The PDK used here is IHP SG13G2 with a modified .lib file: the timing, capacitance and power values were changed, while the .lef, .gds and wire RC files are unchanged. All results below are for the modified .lib, and differ from what the original PDK gives.

--- src/rtl/rv32i_writeback_block.sv ---
// rtl/rv32i_writeback_block.sv - RV32I writeback stage: ALU retire, load wait/extract, register file write port
//
// Ports:
//   clk, rst                  clock (rising edge), asynchronous active-high reset
//   ex_valid_i / ex_ready_o   handshake from execute; ex_ready_o is high only in IDLE
//   ex_reg_write_i, ex_is_load_i, ex_rd_i, ex_funct3_i, ex_result_i
//                             retiring op: write flag, load flag, rd, load size/sign, result or load address
//   mem_rsp_valid_i, mem_rsp_data_i
//                             load response, word-aligned little-endian data
//   rf_write_en_o, rf_wr_reg_num_o, rf_write_data_o
//                             registered register file write port (num/data are 0 when not writing)
//   pend_load_o, pend_rd_o    load outstanding and its rd, for load-use stall in decode
//   err_misalign_o            one-cycle pulse when a misaligned load is dropped
//   instret_o                 64-bit retired-op counter, present only with WB_INSTRET_EN defined
module rv32i_writeback_block #(
    parameter int XLEN = 32
) (
    input  logic            clk,
    input  logic            rst,
    input  logic            ex_valid_i,
    output logic            ex_ready_o,
    input  logic            ex_reg_write_i,
    input  logic            ex_is_load_i,
    input  logic [4:0]      ex_rd_i,
    input  logic [2:0]      ex_funct3_i,
    input  logic [XLEN-1:0] ex_result_i,
    input  logic            mem_rsp_valid_i,
    input  logic [XLEN-1:0] mem_rsp_data_i,
    output logic            rf_write_en_o,
    output logic [4:0]      rf_wr_reg_num_o,
    output logic [XLEN-1:0] rf_write_data_o,
    output logic            pend_load_o,
    output logic [4:0]      pend_rd_o,
    output logic            err_misalign_o
`ifdef WB_INSTRET_EN
    ,
    output logic [63:0]     instret_o
`endif
);

    typedef enum logic {
        IDLE      = 1'b0,
        LOAD_WAIT = 1'b1
    } state_t;

    state_t          state_q, state_d;

    // captured load context
    logic [4:0]      ld_rd_q, ld_rd_d;
    logic            ld_we_q, ld_we_d;
    logic [2:0]      ld_f3_q, ld_f3_d;
    logic [1:0]      ld_off_q, ld_off_d;

    logic            wr_en_q, wr_en_d;
    logic [4:0]      wr_num_q, wr_num_d;
    logic [XLEN-1:0] wr_data_q, wr_data_d;
    logic            err_q, err_d;

    logic [XLEN-1:0] rsp_shift;
    logic [XLEN-1:0] load_data;
    logic            misaligned;

`ifdef WB_INSTRET_EN
    logic            retire_d;
    logic [63:0]     instret_q;
`endif

    assign ex_ready_o = (state_q == IDLE);

    // Byte lane selection: shift the addressed byte down to bit 0.
    assign rsp_shift  = mem_rsp_data_i >> {ld_off_q, 3'b000};
    assign misaligned = ((ld_f3_q[1:0] == 2'b01) && ld_off_q[0]) ||
                        ((ld_f3_q == 3'b010) && (ld_off_q != 2'b00));

    always_comb begin
        load_data = '0;
        case (ld_f3_q)
            3'b000:  load_data = {{24{rsp_shift[7]}}, rsp_shift[7:0]};
            3'b001:  load_data = {{16{rsp_shift[15]}}, rsp_shift[15:0]};
            3'b010:  load_data = mem_rsp_data_i;
            3'b100:  load_data = {24'd0, rsp_shift[7:0]};
            3'b101:  load_data = {16'd0, rsp_shift[15:0]};
            default: load_data = '0;
        endcase
    end

    always_comb begin
        state_d   = state_q;
        ld_rd_d   = ld_rd_q;
        ld_we_d   = ld_we_q;
        ld_f3_d   = ld_f3_q;
        ld_off_d  = ld_off_q;
        wr_en_d   = 1'b0;
        wr_num_d  = 5'd0;
        wr_data_d = '0;
        err_d     = 1'b0;
`ifdef WB_INSTRET_EN
        retire_d  = 1'b0;
`endif
        case (state_q)
            IDLE: begin
                if (ex_valid_i) begin
                    if (ex_is_load_i) begin
                        ld_rd_d  = ex_rd_i;
                        ld_we_d  = ex_reg_write_i;
                        ld_f3_d  = ex_funct3_i;
                        ld_off_d = ex_result_i[1:0];
                        state_d  = LOAD_WAIT;
                    end else begin
`ifdef WB_INSTRET_EN
                        retire_d = 1'b1;
`endif
                        if (ex_reg_write_i && (ex_rd_i != 5'd0)) begin
                            wr_en_d   = 1'b1;
                            wr_num_d  = ex_rd_i;
                            wr_data_d = ex_result_i;
                        end
                    end
                end
            end
            LOAD_WAIT: begin
                if (mem_rsp_valid_i) begin
                    state_d = IDLE;
                    if (misaligned) begin
                        err_d = 1'b1;
                    end else begin
`ifdef WB_INSTRET_EN
                        retire_d = 1'b1;
`endif
                        if (ld_we_q && (ld_rd_q != 5'd0)) begin
                            wr_en_d   = 1'b1;
                            wr_num_d  = ld_rd_q;
                            wr_data_d = load_data;
                        end
                    end
                end
            end
            default: state_d = IDLE;
        endcase
    end

    always_ff @(posedge clk or posedge rst) begin
        if (rst) begin
            state_q   <= IDLE;
            ld_rd_q   <= 5'd0;
            ld_we_q   <= 1'b0;
            ld_f3_q   <= 3'd0;
            ld_off_q  <= 2'd0;
            wr_en_q   <= 1'b0;
            wr_num_q  <= 5'd0;
            wr_data_q <= '0;
            err_q     <= 1'b0;
        end else begin
            state_q   <= state_d;
            ld_rd_q   <= ld_rd_d;
            ld_we_q   <= ld_we_d;
            ld_f3_q   <= ld_f3_d;
            ld_off_q  <= ld_off_d;
            wr_en_q   <= wr_en_d;
            wr_num_q  <= wr_num_d;
            wr_data_q <= wr_data_d;
            err_q     <= err_d;
        end
    end

`ifdef WB_INSTRET_EN
    always_ff @(posedge clk or posedge rst) begin
        if (rst) begin
            instret_q <= 64'd0;
        end else if (retire_d) begin
            instret_q <= instret_q + 64'd1;
        end
    end
    assign instret_o = instret_q;
`endif

    // pend_* are flop outputs that mirror LOAD_WAIT and its captured rd.
    assign pend_load_o     = (state_q == LOAD_WAIT);
    assign pend_rd_o       = (state_q == LOAD_WAIT) ? ld_rd_q : 5'd0;
    assign rf_write_en_o   = wr_en_q;
    assign rf_wr_reg_num_o = wr_num_q;
    assign rf_write_data_o = wr_data_q;
    assign err_misalign_o  = err_q;

endmodule

--- config.mk ---
export PLATFORM = ihp-sg13g2
export DESIGN_NAME = rv32i_writeback_block
export DESIGN_NICKNAME = d
export VERILOG_FILES = /design/src/rtl/rv32i_writeback_block.sv
export SDC_FILE = /design/constraint.sdc
export NUM_CORES = 1
export LEC_CHECK = 0
export BUFFER_PORTS_ARGS = -buffer_cell sg13g2_buf_2
export CORE_ASPECT_RATIO = 0.7
export CORE_MARGIN = 17
export CORE_UTILIZATION = 51
export CTS_CLUSTER_SIZE = 8
export DETAILED_ROUTE_END_ITERATION = 10
export GPL_TIMING_DRIVEN = 0
export LIB_FILES = /design/modified/sg13g2_stdcell_typ_1p20V_25C.lib
export PLACE_DENSITY = 0.82
export RECOVER_POWER = 50
export REMOVE_ABC_BUFFERS = 1
export SLEW_MARGIN = 0
export SYNTH_ARGS = -nofsm -noshare
export SYNTH_HDL_FRONTEND = slang
export SYNTH_SLANG_ARGS = --single-unit
export TNS_END_PERCENT = 50
--- constraint.sdc ---
create_clock -name clk -period 1 [get_ports clk]
set_input_delay 0.1 -clock clk [delete_from_list [all_inputs] [get_ports clk]]
set_output_delay 0.1 -clock clk [all_outputs]
set_load 0.03 [all_outputs]
--- ihp-sg13g2_excerpts/config.mk ---
# From ihp-sg13g2/config.mk (excerpt)
# The design's config.mk overrides what is set with ?=.
export DONT_USE_CELLS += \
sg13g2_lgcp_1 \
sg13g2_sighold \
sg13g2_slgcp_1 \
sg13g2_dfrbp_2
export MIN_ROUTING_LAYER    ?= Metal2
export MAX_ROUTING_LAYER    ?= Metal5
--- ihp-sg13g2_excerpts/tech.lef ---
# From ihp-sg13g2/lef/sg13g2_tech.lef (excerpt)
LAYER Metal1
  TYPE ROUTING ;
  DIRECTION HORIZONTAL ;
  PITCH 0.42 ;
  WIDTH 0.16 ;
END Metal1
LAYER Metal2
  TYPE ROUTING ;
  DIRECTION VERTICAL ;
  PITCH 0.48 ;
  WIDTH 0.20 ;
END Metal2
LAYER Metal3
  TYPE ROUTING ;
  DIRECTION HORIZONTAL ;
  PITCH 0.42 ;
  WIDTH 0.20 ;
END Metal3
LAYER Metal4
  TYPE ROUTING ;
  DIRECTION VERTICAL ;
  PITCH 0.48 ;
  WIDTH 0.20 ;
END Metal4
LAYER Metal5
  TYPE ROUTING ;
  DIRECTION HORIZONTAL ;
  PITCH 0.42 ;
  WIDTH 0.20 ;
END Metal5
# From ihp-sg13g2/lef/sg13g2_stdcell.lef (excerpt)
SITE CoreSite
  CLASS CORE ;
  SIZE 0.48 BY 3.78 ;
END CoreSite
--- ihp-sg13g2_excerpts/setRC.tcl ---
# From ihp-sg13g2/setRC.tcl (excerpt)
# kohm/um and pF/um, for estimates until the routed wires are extracted.
set_layer_rc -layer Metal2 -resistance 2.53519E-03 -capacitance 1.69121E-04
set_layer_rc -layer Metal3 -resistance 1.54329E-03 -capacitance 1.82832E-04
set_layer_rc -layer Metal4 -resistance 6.31424E-04 -capacitance 1.66454E-04
set_layer_rc -layer Metal5 -resistance 6.84051E-04 -capacitance 8.57431E-05
set_wire_rc -signal -resistance 2.07259E-03 -capacitance 1.73072E-04
set_wire_rc -clock -resistance 2.48603E-03 -capacitance 1.44812E-04
--- ihp-sg13g2_excerpts/modified/cells.lib ---
/* modified .lib: these are not the original PDK's values */
/* An excerpt, not the whole library; the values are the modified ones that the flow read. Cells:
   for some kinds of gate, the type with the most instances after synthesis of run 1. Some cells of
   the worst setup path after synthesis of run 1 are included. Some of that path's arcs have their
   delay table, with only the index points near the path's slews and loads. Where several tables fit
   an arc's edges, the slowest sets its delay; tables that set no delay on this path are left out.
   The other tables are samples, cut to their first index points. Other cells, attributes and tables
   are omitted. */
/* /design/modified/sg13g2_stdcell_typ_1p20V_25C.lib (modified) */
library (sg13g2_stdcell_typ_1p20V_25C) {
  delay_model : table_lookup;
  capacitive_load_unit (1,pf);
  leakage_power_unit : "1pW";
  time_unit : "1ns";
  voltage_unit : "1V";
  nom_voltage : 1.2;
  power_lut_template (POWER_7x7ds1) {
    variable_1 : input_transition_time;
    variable_2 : total_output_net_capacitance;
  }
  lu_table_template (TIMING_DELAY_7x7ds1) {
    variable_1 : input_net_transition;
    variable_2 : total_output_net_capacitance;
  }
  power_lut_template (passive_POWER_7x1ds1) {
    variable_1 : input_transition_time;
  }
  cell (sg13g2_a21o_1) {
    area : 12.7008;
    cell_leakage_power : 156.713;
    pin (X) {
      direction : "output";
      function : "((A1*A2)+B1)";
      timing () {
        related_pin : "A1";
        timing_sense : positive_unate;
        timing_type : combinational;
        when : "!B1";
        cell_rise (TIMING_DELAY_7x7ds1) {
          index_1 ("0.0186, 0.0966, 0.174");
          index_2 ("0.001, 0.0234, 0.039");
          values ( \
            "0.054115, 0.101478, 0.130967", \
            "0.0781508, 0.125598, 0.155072", \
            "0.0951849, 0.143384, 0.172881" \
          );
        }
      }
    }
    pin (A1) {
      direction : "input";
      capacitance : 0.00266323;
    }
    pin (A2) {
      direction : "input";
      capacitance : 0.00275119;
    }
    pin (B1) {
      direction : "input";
      capacitance : 0.002579;
    }
  }
  cell (sg13g2_and3_1) {
    area : 12.7008;
    cell_leakage_power : 148.129;
    pin (X) {
      direction : "output";
      function : "(A*B*C)";
      timing () {
        related_pin : "B";
        timing_sense : positive_unate;
        timing_type : combinational;
        cell_rise (TIMING_DELAY_7x7ds1) {
          index_1 ("0.0186, 0.0966, 0.174");
          index_2 ("0.001, 0.0234");
          values ( \
            "0.0941496, 0.165843", \
            "0.123292, 0.195671", \
            "0.144928, 0.218889" \
          );
        }
      }
      internal_power () {
        related_pin : "C";
        rise_power (POWER_7x7ds1) {
          index_1 ("0.0186, 0.0966, 0.174");
          index_2 ("0.001, 0.0234, 0.039");
          values ( \
            "0.015556, 0.0161124, 0.0161369", \
            "0.0152194, 0.0157788, 0.0157964", \
            "0.0151603, 0.0155705, 0.0156653" \
          );
        }
      }
    }
    pin (A) {
      direction : "input";
      capacitance : 0.00197786;
    }
    pin (B) {
      direction : "input";
      capacitance : 0.00196124;
    }
    pin (C) {
      direction : "input";
      capacitance : 0.00196753;
    }
  }
  cell (sg13g2_and4_1) {
    area : 14.5152;
    pin (X) {
      direction : "output";
      function : "(A*B*C*D)";
      timing () {
        related_pin : "D";
        timing_sense : positive_unate;
        timing_type : combinational;
        cell_rise (TIMING_DELAY_7x7ds1) {
          index_1 ("0.0186, 0.0966");
          index_2 ("0.001, 0.0234");
          values ( \
            "0.132686, 0.211389", \
            "0.159238, 0.238306" \
          );
        }
      }
    }
    pin (A) {
      direction : "input";
      capacitance : 0.00184842;
    }
    pin (B) {
      direction : "input";
      capacitance : 0.00194672;
    }
    pin (C) {
      direction : "input";
      capacitance : 0.00194313;
    }
    pin (D) {
      direction : "input";
      capacitance : 0.00194934;
    }
  }
  cell (sg13g2_buf_1) {
    area : 7.2576;
    cell_leakage_power : 62.8807;
    pin (X) {
      direction : "output";
      function : "A";
    }
    pin (A) {
      direction : "input";
      capacitance : 0.00255763;
    }
  }
  cell (sg13g2_buf_16) {
    area : 45.36;
    pin (X) {
      direction : "output";
      function : "A";
      timing () {
        related_pin : "A";
        timing_sense : positive_unate;
        timing_type : combinational;
        cell_fall (TIMING_DELAY_7x7ds1) {
          index_1 ("0.0186, 0.0966");
          index_2 ("0.001, 0.3744, 0.624");
          values ( \
            "0.044186, 0.090692, 0.115718", \
            "0.0701099, 0.117522, 0.142486" \
          );
        }
      }
    }
    pin (A) {
      direction : "input";
      capacitance : 0.0192664;
    }
  }
  cell (sg13g2_buf_4) {
    area : 14.5152;
    pin (X) {
      direction : "output";
      function : "A";
      timing () {
        related_pin : "A";
        timing_sense : positive_unate;
        timing_type : combinational;
        cell_rise (TIMING_DELAY_7x7ds1) {
          index_1 ("0.0186, 0.0966");
          index_2 ("0.001, 0.0936");
          values ( \
            "0.0496039, 0.10253", \
            "0.0787934, 0.132548" \
          );
        }
      }
    }
    pin (A) {
      direction : "input";
      capacitance : 0.00418343;
    }
  }
  cell (sg13g2_dfrbpq_1) {
    area : 48.9888;
    cell_leakage_power : 474.78;
    pin (Q) {
      direction : "output";
      function : "IQ";
      timing () {
        related_pin : "CLK";
        timing_sense : non_unate;
        timing_type : rising_edge;
        cell_fall (TIMING_DELAY_7x7ds1) {
          index_1 ("0.0186, 0.0966, 0.174");
          index_2 ("0.001, 0.0234, 0.039");
          values ( \
            "0.141942, 0.192389, 0.224233", \
            "0.176542, 0.227105, 0.259075", \
            "0.199803, 0.250338, 0.282273" \
          );
        }
      }
    }
    pin (CLK) {
      direction : "input";
      capacitance : 0.00252041;
      internal_power () {
        rise_power (passive_POWER_7x1ds1) {
          index_1 ("0.0186, 0.0966");
          values ( \
            "0.0118201, 0.0114067" \
          );
        }
      }
    }
    pin (D) {
      direction : "input";
      capacitance : 0.00129185;
    }
    pin (RESET_B) {
      direction : "input";
      capacitance : 0.00462886;
    }
    ff (IQ,IQN) {
      clear : "RESET_B'";
      clocked_on : "CLK";
      next_state : "D";
    }
  }
  cell (sg13g2_inv_1) {
    area : 5.4432;
    cell_leakage_power : 66.1534;
    pin (Y) {
      direction : "output";
      function : "!(A)";
      timing () {
        related_pin : "A";
        timing_sense : negative_unate;
        timing_type : combinational;
        cell_rise (TIMING_DELAY_7x7ds1) {
          index_1 ("0.0186, 0.0966, 0.174");
          index_2 ("0.001, 0.0234, 0.039");
          values ( \
            "0.0148066, 0.0611258, 0.0922586", \
            "0.02868, 0.0917129, 0.124086", \
            "0.0356107, 0.115942, 0.152091" \
          );
        }
      }
    }
    pin (A) {
      direction : "input";
      capacitance : 0.00263805;
    }
  }
  cell (sg13g2_mux2_1) {
    area : 18.144;
    cell_leakage_power : 280.826;
    pin (X) {
      direction : "output";
      function : "(!S*A0)+(S*A1)";
      timing () {
        related_pin : "A0";
        timing_sense : positive_unate;
        timing_type : combinational;
        cell_rise (TIMING_DELAY_7x7ds1) {
          index_1 ("0.0186, 0.0966");
          index_2 ("0.001, 0.0234");
          values ( \
            "0.0544337, 0.103091", \
            "0.0789026, 0.127789" \
          );
        }
      }
      internal_power () {
        related_pin : "S";
        rise_power (POWER_7x7ds1) {
          index_1 ("0.0186, 0.0966, 0.174");
          index_2 ("0.001, 0.0234");
          values ( \
            "0.0161567, 0.0168341", \
            "0.0159941, 0.0166372", \
            "0.0159385, 0.0164556" \
          );
        }
      }
    }
    pin (A0) {
      direction : "input";
      capacitance : 0.00311422;
    }
    pin (A1) {
      direction : "input";
      capacitance : 0.00323076;
    }
    pin (S) {
      direction : "input";
      capacitance : 0.00565635;
    }
  }
  cell (sg13g2_nand3_1) {
    area : 9.072;
    cell_leakage_power : 86.313;
    pin (Y) {
      direction : "output";
      function : "!(A*B*C)";
    }
    pin (A) {
      direction : "input";
      capacitance : 0.00319654;
    }
    pin (B) {
      direction : "input";
      capacitance : 0.00334053;
    }
    pin (C) {
      direction : "input";
      capacitance : 0.00330688;
    }
  }
  cell (sg13g2_nand3b_1) {
    area : 12.7008;
    pin (Y) {
      direction : "output";
      function : "!(!A_N*B*C)";
      timing () {
        related_pin : "B";
        timing_sense : negative_unate;
        timing_type : combinational;
        cell_rise (TIMING_DELAY_7x7ds1) {
          index_1 ("0.0186, 0.0966, 0.174");
          index_2 ("0.001, 0.0234, 0.039");
          values ( \
            "0.0157553, 0.0503524, 0.0737991", \
            "0.0308001, 0.0737699, 0.0978426", \
            "0.0390355, 0.0926181, 0.119137" \
          );
        }
      }
    }
    pin (A_N) {
      direction : "input";
      capacitance : 0.00246704;
    }
    pin (B) {
      direction : "input";
      capacitance : 0.00330013;
    }
    pin (C) {
      direction : "input";
      capacitance : 0.00331872;
    }
  }
  cell (sg13g2_nor3_1) {
    area : 9.072;
    cell_leakage_power : 90.3299;
    pin (Y) {
      direction : "output";
      function : "!(A+B+C)";
      timing () {
        related_pin : "A";
        timing_sense : negative_unate;
        timing_type : combinational;
        cell_rise (TIMING_DELAY_7x7ds1) {
          index_1 ("0.0186, 0.0966");
          index_2 ("0.001, 0.0234");
          values ( \
            "0.0736959, 0.264578", \
            "0.0982464, 0.290865" \
          );
        }
      }
    }
    pin (A) {
      direction : "input";
      capacitance : 0.00261955;
    }
    pin (B) {
      direction : "input";
      capacitance : 0.00262937;
    }
    pin (C) {
      direction : "input";
      capacitance : 0.00252192;
    }
  }
  cell (sg13g2_o21ai_1) {
    area : 9.072;
    cell_leakage_power : 158.3;
    pin (Y) {
      direction : "output";
      function : "!((A1+A2)*B1)";
      timing () {
        related_pin : "A1";
        timing_sense : negative_unate;
        timing_type : combinational;
        cell_rise (TIMING_DELAY_7x7ds1) {
          index_1 ("0.0186, 0.0966, 0.174");
          index_2 ("0.001, 0.0234, 0.039");
          values ( \
            "0.0561469, 0.187847, 0.278027", \
            "0.0800926, 0.215067, 0.305484", \
            "0.0956626, 0.238363, 0.329111" \
          );
        }
      }
    }
    pin (A1) {
      direction : "input";
      capacitance : 0.00313554;
    }
    pin (A2) {
      direction : "input";
      capacitance : 0.00310676;
    }
    pin (B1) {
      direction : "input";
      capacitance : 0.00298496;
    }
  }
}
The following results are with the modified .lib, not the original.
# The excerpt's cells in the synthesized netlist of run 1
# synth_cell_usage
lib_cell	count	area_um2
dfrbpq_1	51	2498.4
o21ai_1	39	353.8
nand3_1	36	326.6
mux2_1	29	526.2
and3_1	29	368.3
a21o_1	17	215.9
inv_1	16	87.1
buf_1	14	101.6
nor3_1	8	72.6
buf_4	3	43.5
and4_1	2	29.0
nand3b_1	2	25.4
buf_16	1	45.4
other types (16)	65	710.9
total	312	5404.8

# Worst setup path after synthesis of run 1, arc by arc
# No wires, ideal clock.
# synth_path_start
kind	reg-to-reg
launch_clock_arrival_ns	0.0000
# synth_arcs
lib_cell	arc	edges	input_transition_ns	load_cap_pF	arc_delay_ns	out_arrival_ns
dfrbpq_1	CLK -> Q	rise -> fall	0.0000	0.0189	0.1741	0.1741
buf_16	A -> X	fall -> fall	0.0606	0.0316	0.0620	0.2361
nand3b_1	B -> Y	fall -> rise	0.0163	0.0206	0.0453	0.2814
and4_1	D -> X	rise -> rise	0.0558	0.0089	0.1731	0.4545
and3_1	B -> X	rise -> rise	0.0599	0.0044	0.1204	0.5749
buf_4	A -> X	rise -> rise	0.0359	0.0284	0.0718	0.6467
buf_8	A -> X	rise -> rise	0.0320	0.0265	0.0507	0.6974
a21o_1	A1 -> X	rise -> rise	0.0191	0.0013	0.0549	0.7523
# synth_capture
t_arrival_ns	0.7523
required_ns	0.8951
slack_ns	0.1428

The following results are with the modified .lib, not the original.
==> results by group, run 1 <==
Outcome
  • Outcome: complete, no violations

STA
  • Peak Freq: 1020 MHz
  • Max-fanout violation count: 0
  • Relative slew slack: 92.0%
  • Final Skew: around 0.0041 ns
  • Final setup fails: 0
  • PnR worst setup slack: roughly 0.023 ns
  • RSZ-0062 raised after global routing: true
  • Slew Viols, Final: 0
  • Final worst path period need: 0.977 ns
  • Worst slew pin tran: between 0.2 and 0.25 ns
  • Final hold violations: 0
  • Fin crit share: 97.7%
  • Worst hold slack: 0.0486 ns

Finish
  • Share of cells above drive strength 1: 29.6%
  • Footprint of the multi-input gates: 2570 um^2
  • Post-route cell area: 6990 um^2
  • Fillers: slightly above 500
  • Nets: 561
  • Register Area: 2500 um^2
  • Most frequent cells in the layout: 113 x buf_2, 67 x buf_1, 48 x dfrbpq_1, 39 x o21ai_1, 36 x nand3_1
  • Area growth from synthesis to layout: 29.3%
  • Most common library cell in the layout ignoring fill and taps: buf_2
  • Antenna cell count: 0
  • Non-filler cells, final: 486

Global route
  • Gr ovfl total: 0
  • Metal2 GRT Util: 24.6%
  • First-pass GRT wire length: 21900 um
  • Metal4 usage: 0.294%
  • Most Used Layer, Global Route: Metal2
  • GRT Total Usage: 10.6%
  • Largest net degree at the start of global routing: 9
  • Via count of the first global-routing pass: approximately 3100
  • Initial antenna violation count: 0
  • Metal3 Use GR: between 10% and 20%

Drt
  • Vias: 3026
  • Pre-antenna DRT Iters: 4
  • 1st-iter DRT viols: 163
  • Routed Metal2 length: 7350 um
  • DR WL Metal4: 521 um
  • Wire per inst: 31.0 um
  • DR WL Metal3: 7210 um
  • ANT nets after route: 0
  • DR vias/cell: 6.23
  • Final WL: 15100 um
  • DRC: 0

Critical path
  • CP Capture Type: register
  • Critical Path Start Type: register
  • Critical Path AT: around 1 ns
  • Largest fanout on the critical path: 8
  • Required time worst endpoint: 1.06 ns
  • Crit Path Category: reg -> reg
  • Worst R2R Start: ld_off_q[1]
  • Launch point of the worst path: ld_off_q[1]

Yosys
  • Ys Warns: 1
  • Synth Cell Area: 5410 um^2
  • Synth area leader: dfrbpq_1
  • Synth top area cells: dfrbpq_1 46%, mux2_1 9.7%, and3_1 6.8%, o21ai_1 6.5%, nand3_1 6.0%
  • Avg Inst Size Synth: 17.3 um^2
  • Syn Inst Count: 312
  • Post-synth top area share: 46.2%
  • Synth unique cells: 29
  • Post-synthesis sequential area ratio: 46.2%
  • Flops & latches, synth: 51

Floorplan
  • Die Ht: 120 um
  • Die X: 157 um
  • Core footprint: 10200 um^2
  • I/O Pins: 124
  • Die ar.: 18900 um^2
  • Row count: 22
  • Tapcells: 0
  • Starting Density: 53.1%

Place
  • Port buffer count: around 120
  • DP Wirelength: between 10000 and 15000 um
  • Placed cells: 458
  • DP Worst Slack: -0.285 ns
  • GP Congestion: 0.549
  • Post-Place Cell Area: 6580 um^2

Clock network
  • CTS sink count: 51
  • CTS Hold Bufs: 0
  • Bufs on Longest Clock Path: 2
  • CTS tree: built
  • Num CTS Buffers: 9
  • Root Buffer: buf_4
  • Clk slew on worst S/H paths: 0.03 ns
  • H-tree depth: 3
  • Worst-Skew Late Latency: 0.16 ns

Power
  • Clock power share: 14.6%
  • Share of power burned in registers: roughly 53%
  • Cell internal pwr: between 0.004 and 0.005 W
  • Sw frac: 22.5%
  • Leak: 247 nW
  • Max VDD drop: about 12000 uV
  • Gate power share: 32.6%
  • Pwr per Cell Area: between 800 and 900 nW/um^2
  • Psw: roughly 0.0014 W

Job
  • Maximum Capacitance Violations: 0

Worst hold path
  • Hold/Removal Path Class: in -> reg
  • Hold path start: mem_rsp_valid_i
==> timing repair <==
action	in CTS	in global routing
pin swaps	4	3
setup buffers	4	10
gates resized for setup	26	14
endpoints found under the setup margin	36	30
==> critical path, stage by stage, from the launching register on <==
cell and delay, ns:
dfrbpq_1 0.20, buf_4 0.10, mux4_1 0.09, o21ai_1 0.13, buf_4 0.10, buf_2 0.09
o21ai_1 0.08, a21o_1 0.08
==> stage by stage <==
stage / power [W] / TNS, ns / utilization [%]
2_1_floorplan: 0.00446 / -4.95 / -
3_3_place_gp: 0.00494 / -24.20 / 61.0
3_5_place_dp: 0.00512 / -8.12 / 64.7
4_1_cts: 0.00611 / 0 / 67.4
5_1_grt: 0.00646 / -0.0918 / 68.6
6_report: 0.00624 / 0 / 68.6
==> path summary, 6_finish.rpt <==
kind	cells past startpoint	to	slack, ns
max in group asynchronous	4	rf_write_data_o[18]	0.53
hold reg to reg	2	err_misalign_o	0.25
min in group asynchronous	3	rf_write_data_o[6]	0.25
setup / recovery	7	rf_write_data_o[29]	0.02
setup reg to reg	7	rf_write_data_o[29]	0.02
hold / removal	3	err_misalign_o	0.05
==> per-layer routing <==
metal,up-vias,part of all wire [%]
Metal1,1509,-
Metal5,-,0
Metal4,0,3.5
Metal3,100,48
Metal2,1417,49
==> flip-flops by register name, summed over array words and instances (netlist names) <==
name / cells
ld_we_q: 1
pend_load_o: 1
ld_f3_q: 3
ld_off_q: 2
rf_write_data_o: 32
rf_write_en_o: 1
rf_wr_reg_num_o: 5
err_misalign_o: 1
ld_rd_q: 5
==> Yosys cell counts <==
| master | number |
|---|---|
| buf_4 | 3 |
| nor4_1 | 7 |
| nand3b_1 | 2 |
| a221oi_1 | 1 |
| nor2_1 | 7 |
| and4_1 | 2 |
| mux4_1 | 2 |
| nand2_1 | 9 |
| nand2b_1 | 1 |
| a21o_1 | 17 |
| nand3_1 | 36 |
| dfrbpq_1 | 51 |
| nor2b_2 | 1 |
| nor2b_1 | 4 |
| buf_2 | 8 |
| nor3_1 | 8 |
| a21oi_1 | 1 |
| buf_8 | 2 |
| o21ai_1 | 39 |
| a22oi_1 | 9 |
| mux2_1 | 29 |
| mux2_2 | 2 |
| inv_1 | 16 |
| buf_1 | 14 |
| nor2_2 | 1 |
| and2_1 | 9 |
| nand4_1 | 1 |
| buf_16 | 1 |
| and3_1 | 29 |
==> power groups by stage <==
stage	Sequential (W)	Clock (W)	Combinational, W
6_report	0.00330	0.000909	0.00203
5_1_grt	0.00330	0.00100	0.00215
4_1_cts	0.00330	0.000920	0.00189
3_5_place_dp	0.00332	0	0.00179
3_3_place_gp	0.00340	0	0.00154
2_1_floorplan	0.00345	0	0.00101
==> logic make-up after synthesis <==
kind of cell,synth area share [%]
simple gates,21.8
compound gates,12.8
flops,46.2
buf+inv,7.35
mux,11.9
==> final cells by class <==
type	instances	share of cell area, %
Multi-Input combinational cell	217	36.7
Clock buffer	9	1.87
Clock inverter	5	0.390
Timing Repair Buffer	188	23.9
Inverter	16	1.25
Sequential cell	51	35.8
Note: power is estimated with default switching activity, not from simulation.
==> run 2, diff against run 1 <==
- CORE_ASPECT_RATIO: 0.7 -> unset
The following results are with the modified .lib, not the original.
==> run 2 against run 1 <==
Worst hold slack better by 0.0015 ns. Combinational power is 6% lower. Routed wire length is 4.8% lower. Via count is 0.23% lower. Cell area is 1.3% lower. Count of clock-buffer cells in the layout stayed put. Fmax is 0.92% higher. Global-route usage is 0.36 points lower. Highest routed layer is now Metal5.
==> results by group, run 2 (synthesis results as in run 1) <==
Worst hold path
  • Hold depth: 3 (unchanged)
  • Hold path start: mem_rsp_valid_i
  • Hold endpoint: err_misalign_o
  • Hold/Removal Path Class: in -> reg

Finish
  • Post-route cell area: 6890 um^2 (-1.3%)
  • Max FFs per register: 32 (unchanged)
  • Most frequent cells in the layout: 118 x buf_2, 62 x buf_1, 47 x dfrbpq_1, 39 x o21ai_1, 36 x nand3_1
  • Area growth from synthesis to layout: 27.6%
  • Nets: 557 (-0.71%)
  • Fillers: 506 (-0.59%)
  • Share of cells above drive strength 1: 30.1% (+0.45 points)
  • Footprint of the multi-input gates: 2570 um^2 (unchanged)
  • Layout Utilization: 68.6% (about the same)
  • Most common library cell in the layout ignoring fill and taps: buf_2
  • Non-filler cells, final: 482 (-0.82%)
  • Antenna cell count: 0 (unchanged)
  • Register Area: 2510 um^2 (about the same)

STA
  • Fin crit share: 96.8% (-0.89 points)
  • Relative slew slack: 93.2% (+1.2 points)
  • Final hold violations: 0 (unchanged)
  • Final worst path period need: 0.968 ns (-0.00894 ns)
  • Slew Viols, Final: 0 (unchanged)
  • Worst hold slack: 0.0501 ns (+0.00149 ns)
  • Final Skew: 0.00548 ns (+0.00134 ns)
  • Max-fanout violation count: 0 (unchanged)
  • Worst slew pin tran: 0.171 ns (-0.0298 ns)
  • Final setup fails: 0 (unchanged)
  • PnR worst setup slack: 0.0320 ns (+0.00895 ns)
  • Peak Freq: 1030 MHz (+0.92%)

Floorplan
  • Core footprint: 10000 um^2 (-1.3%)
  • Die X: 137 um (-13%)
  • Starting Density: 53.8% (+0.69 points)
  • Die Ht: 137 um (+14%)
  • I/O Pins: 124 (unchanged)
  • Die ar.: 18800 um^2 (-0.59%)
  • Tapcells: 0 (unchanged)
  • Row count: 26 (+18%)

Job
  • Maximum Capacitance Violations: 0 (unchanged)

Clock network
  • CTS sink count: 51 (unchanged)
  • Clk slew on worst S/H paths: 0.04 ns (about the same)
  • Root Buffer: buf_4
  • CTS tree: built
  • Worst-Skew Late Latency: 0.16 ns (about the same)
  • Num CTS Buffers: 9 (unchanged)
  • H-tree depth: 3 (unchanged)
  • CTS Hold Bufs: 0 (unchanged)
  • Bufs on Longest Clock Path: 2 (unchanged)

Global route
  • First-pass GRT wire length: 21600 um (-1.7%)
  • Gr ovfl total: 0 (unchanged)
  • GRT Total Usage: 10.2% (-0.36 points)
  • Via count of the first global-routing pass: 3100 (-0.32%)
  • Largest net degree at the start of global routing: 9 (unchanged)
  • Initial antenna violation count: 0 (unchanged)

Place
  • GP Congestion: 0.533 (-2.8%)
  • DP Wirelength: 11600 um (-4.7%)
  • Port buffer count: 123 (unchanged)
  • DP Worst Slack: -0.205 ns (+0.0799 ns)
  • Placed cells: 458 (unchanged)
  • Post-Place Cell Area: 6580 um^2 (unchanged)

Drt
  • DRC: 0 (unchanged)
  • 1st-iter DRT viols: 320 (+96%)
  • Pre-antenna DRT Iters: 4 (unchanged)
  • DR vias/cell: 6.26 (+0.60%)
  • Vias: 3019 (-0.23%)
  • ANT nets after route: 0 (unchanged)
  • Final WL: 14400 um (-4.8%)
  • Wire per inst: 29.8 um (-4.0%)

Power
  • Gate power share: 31.0% (-1.6 points)
  • Leak: 242 nW (-1.8%)
  • Clock power share: 14.9% (+0.3 points)
  • Psw: 0.00136 W (-3.3%)
  • Pwr per Cell Area: 888 nW/um^2 (-0.60%)
  • Cell internal pwr: 0.00476 W (-1.5%)
  • Sw frac: 22.2% (-0.33 points)
  • Share of power burned in registers: 54.1% (+1.3 points)
  • Max VDD drop: 12300 uV (+6.4%)

Critical path
  • Critical Path AT: 1.03 ns (about the same)
  • Required time worst endpoint: 1.06 ns (about the same)
  • RR Endpoint: rf_write_data_o[18]
  • Largest fanout on the critical path: 8 (unchanged)
  • R2r setup slk: 0.03 ns (about the same)
  • Crit Path Category: reg -> reg
  • CP max-delay cell: dfrbpq_1
  • Crit-path max cell delay: 0.19 ns (about the same)
  • R2R depth: 7 (unchanged)
  • CP Capture Type: register
  • Critical path, cell by cell: buf_2 -> mux4_1 -> o21ai_1 -> buf_4 -> buf_2 -> o21ai_1 -> a21o_1
  • Critical Path Start Type: register
  • Worst R2R Start: ld_off_q[1]

Outcome
  • Outcome: complete, no violations
## run 2: cell count changes in the layout (fill, tap and decap cells not counted), sizes merged
cell | before | now
buf | 197 | 193
## run 2: final cells by class
cell class	instances	area share, %
Clock buffer	9	1.89
Inverter	16	1.26
Sequential cell	51	36.3
Timing Repair Buffer	184	22.9
Multi-Input combinational cell	217	37.2
Clock inverter	5	0.395
## run 2: worst max-delay path by stage
stage	slack, ns	from	cells after the start	end
finish	0.03	ld_off_q[1]	7	rf_write_data_o[18]
global route	-0.03	ld_off_q[1]	7	rf_write_data_o[18]
CTS	0.001	ld_f3_q[2]	8	rf_write_data_o[2]
detailed placement	-0.21	ld_f3_q[1]	8	rf_write_data_o[30]
global placement	-0.45	ld_off_q[1]	4	rf_write_data_o[17]
floorplan	-0.18	ld_off_q[1]	4	rf_write_data_o[16]
## run 2: critical path, delay by kind of cell (launching register included)
family	cells	cell delay, ns
buffers and inverters	3	0.31
AOI/OAI and AO/OA	3	0.27
DFF	1	0.19
muxes	1	0.10
## run 2: what timing repair did
item                                   4_1_cts  5_1_grt
endpoints found under the hold margin        0        0
setup endpoints to repair                   36       36
pin swaps                                    3        3
setup buffers                                4        8
gates resized for setup                     16       14
## run 2: power by group through the flow
stage	clock (W)	sequential (W)	combinational (W)
6_report	0.000912	0.00331	0.00190
5_1_grt	0.00102	0.00332	0.00202
4_1_cts	0.000927	0.00331	0.00183
3_5_place_dp	0	0.00332	0.00177
3_3_place_gp	0	0.00339	0.00152
2_1_floorplan	0	0.00345	0.00101
## run 2: per-stage QoR
step	power [W]	setup TNS (ns)
floorplan	0.00446	-4.95
global placement	0.00491	-19.74
detailed placement	0.00510	-4.26
CTS	0.00607	0
global route	0.00636	-0.208
finish	0.00612	0
## run 2: layer usage
metal	up-vias	GRT usage, %	wire length, um
Metal1	1501	-	-
Metal5	-	0	66
Metal3	116	15.1	6010
Metal4	4	0.269	802
Metal2	1398	27.0	7490
==> run 3, diff against run 2 <==
- PLACE_DENSITY: 0.82 -> unset
- PLACE_DENSITY_LB_ADDON: unset -> 0.3
The following results are with the modified .lib, not the original.
==> run 3 against run 2 <==
Global-route usage up 0.14 points. Setup slack better by 0.0048 ns. Clock skew up 0.0013 ns. Count of clock-buffer cells in the layout unchanged. Via count down 2.3%. Combinational power up 4%. First-iteration DRC count up 7.5%. Critical path type unchanged. Critical endpoint is now rf_write_data_o[8]. Largest cell class unchanged. Largest power group unchanged. Highest routed layer is now Metal4.
==> results by group, run 3 (synthesis results as in run 1) <==
Finish
  • Nets: 557 (unchanged)
  • Most common library cell in the layout ignoring fill and taps: buf_2
  • Fillers: 511 (+0.99%)
  • Share of cells above drive strength 1: 26.6% (-3.5 points)
  • Non-filler cells, final: 482 (unchanged)
  • Antenna cell count: 0 (unchanged)
  • Most frequent cells in the layout: 91 x buf_2, 83 x buf_1, 48 x dfrbpq_1, 39 x o21ai_1, 36 x nand3_1
  • Post-route cell area: 6980 um^2 (+1.2%)
  • Max FFs per register: 32 (unchanged)
  • Area growth from synthesis to layout: 29.1%

Floorplan
  • Row count: 26 (unchanged)
  • Tapcells: 0 (unchanged)
  • Core footprint: 10000 um^2 (unchanged)
  • Die ar.: 18800 um^2 (unchanged)
  • I/O Pins: 124 (unchanged)
  • Die X: 137 um (unchanged)
  • Starting Density: 53.8% (unchanged)
  • Die Ht: 137 um (unchanged)

Job
  • Maximum Capacitance Violations: 0 (unchanged)

Critical path
  • Crit-path max cell delay: 0.22 ns (+0.03 ns)
  • WP buf/inv: 2 (-1)
  • Required time worst endpoint: 1.03 ns (-0.03 ns)
  • Top delay family on crit path: simple AND/OR/NAND/NOR gates
  • CP Capture Type: register
  • CP max-delay cell: and2_2
  • Largest fanout on the critical path: 8 (unchanged)
  • Crit Path Category: reg -> reg
  • Most used cell, CP: buf_8
  • Critical Path AT: 1.00 ns (-0.03 ns)
  • Critical path, cell by cell: buf_8 -> buf_8 -> nor3_1 -> and2_2 -> nor4_2 -> o21ai_1
  • Critical Path Start Type: register

Power
  • Max VDD drop: 8710 uV (-29%)
  • Pwr per Cell Area: 889 nW/um^2 (+0.16%)
  • Leak: 235 nW (-3.1%)

Drt
  • DR vias/cell: 6.12 (-2.3%)
  • Vias: 2950 (-2.3%)
  • Pre-antenna DRT Iters: 4 (unchanged)
  • DRC: 0 (unchanged)
  • Final WL: 14400 um (+0.58%)
  • ANT nets after route: 0 (unchanged)
  • 1st-iter DRT viols: 344 (+7.5%)
  • Wire per inst: 30.0 um (+0.58%)

Place
  • Placed cells: 457 (-0.22%)
  • Port buffer count: 123 (unchanged)
  • DP Wirelength: 11600 um (about the same)
  • Post-Place Cell Area: 6570 um^2 (-0.11%)
  • GP Congestion: 0.525 (-1.6%)

Global route
  • Gr ovfl total: 0 (unchanged)
  • Initial antenna violation count: 0 (unchanged)
  • First-pass GRT wire length: 21600 um (+0.26%)
  • GRT Total Usage: 10.3% (+0.14 points)
  • Largest net degree at the start of global routing: 9 (unchanged)
  • Via count of the first global-routing pass: 2967 (-4.3%)

Clock network
  • CTS sink count: 51 (unchanged)
  • H-tree depth: 3 (unchanged)
  • CTS tree: built
  • Worst-Skew Late Latency: 0.16 ns (about the same)
  • Clk slew on worst S/H paths: 0.03 ns (about the same)
  • Bufs on Longest Clock Path: 2 (unchanged)
  • Root Buffer: buf_4
  • Num CTS Buffers: 9 (unchanged)

Outcome
  • Outcome: complete, no violations

STA
  • Relative slew slack: 91.5% (-1.7 points)
  • Slew Viols, Final: 0 (unchanged)
  • Peak Freq: 1040 MHz (+0.50%)
  • Fin crit share: 96.3% (-0.48 points)
  • Max-fanout violation count: 0 (unchanged)
  • Final worst path period need: 0.963 ns (-0.00480 ns)
  • Final hold violations: 0 (unchanged)
  • Worst slew pin tran: 0.213 ns (+0.0420 ns)
  • Final setup fails: 0 (unchanged)
  • Final Skew: 0.00674 ns (+0.00125 ns)

Worst hold path
  • Hold/Removal Path Class: in -> reg
## run 3: final timing paths
kind	from	endpoint	slack (ns)	cells after the start
max in group asynchronous	rst	rf_write_data_o[15]	0.31	6
worst min register to register	pend_load_o	err_misalign_o	0.25	2
worst min-delay path	mem_rsp_valid_i	err_misalign_o	0.05	3
worst max-delay path	ld_f3_q[1]	rf_write_data_o[8]	0.04	6
worst max register to register	ld_f3_q[1]	rf_write_data_o[8]	0.04	6
min in group asynchronous	rst	rf_write_data_o[5]	0.31	4
## run 3: final cells by class
type / count / area, um^2 / share of cell area [%]
clock inverter: 5 / 27.2 / 0.390
multi-input combinational: 217 / 2580 / 37.0
sequential: 51 / 2500 / 35.9
clock buffer: 9 / 131 / 1.87
timing repair buffer: 184 / 1650 / 23.6
inverter: 16 / 88.9 / 1.27
## run 3: worst register-to-register path, stage delays in order, from the launching register on
cell,delay (ns)
dfrbpq_2,0.19
buf_8,0.06
buf_8,0.05
nor3_1,0.17
and2_2,0.22
nor4_2,0.06
o21ai_1,0.08
## run 3: per-stage QoR
step / total power (W) / utilization, % / hold slack, ns / setup slack [ns] / setup TNS (ns)
4_1_cts: 0.00613 / 68.5 / 0.0448 / 0.00552 / 0
2_1_floorplan: 0.00446 / - / 0.159 / -0.183 / -4.95
3_5_place_dp: 0.00509 / 65.4 / 0.214 / -0.363 / -8.10
5_1_grt: 0.00644 / 69.5 / 0.0378 / -0.00231 / -0.00457
3_3_place_gp: 0.00493 / 61.8 / 0.213 / -0.506 / -22.79
6_report: 0.00621 / 69.5 / 0.0531 / 0.0368 / 0
## run 3: what timing repair did
action / CTS / global route
setup buffers: 5 / 9
endpoints found under the setup margin: 36 / 27
resized for setup: 26 / 15
hold buffers: 0 / 0
pin swaps: 4 / 6
## run 3: metal layers
layer   global-route usage, %  vias up  share of wire (%)  wire (um)
Metal5                      0        -                  0          0
Metal2                   27.3     1355                 53       7690
Metal4                      0        0                4.5        649
Metal1                      -     1497                  -          -
Metal3                   15.6       98                 42       6100
## run 3: power by group
part / internal [W] / switching, W / total [W]
sequential: 0.00322 / 0.0000885 / 0.00331
combinational: 0.00113 / 0.000844 / 0.00198
clock: 0.000469 / 0.000453 / 0.000922
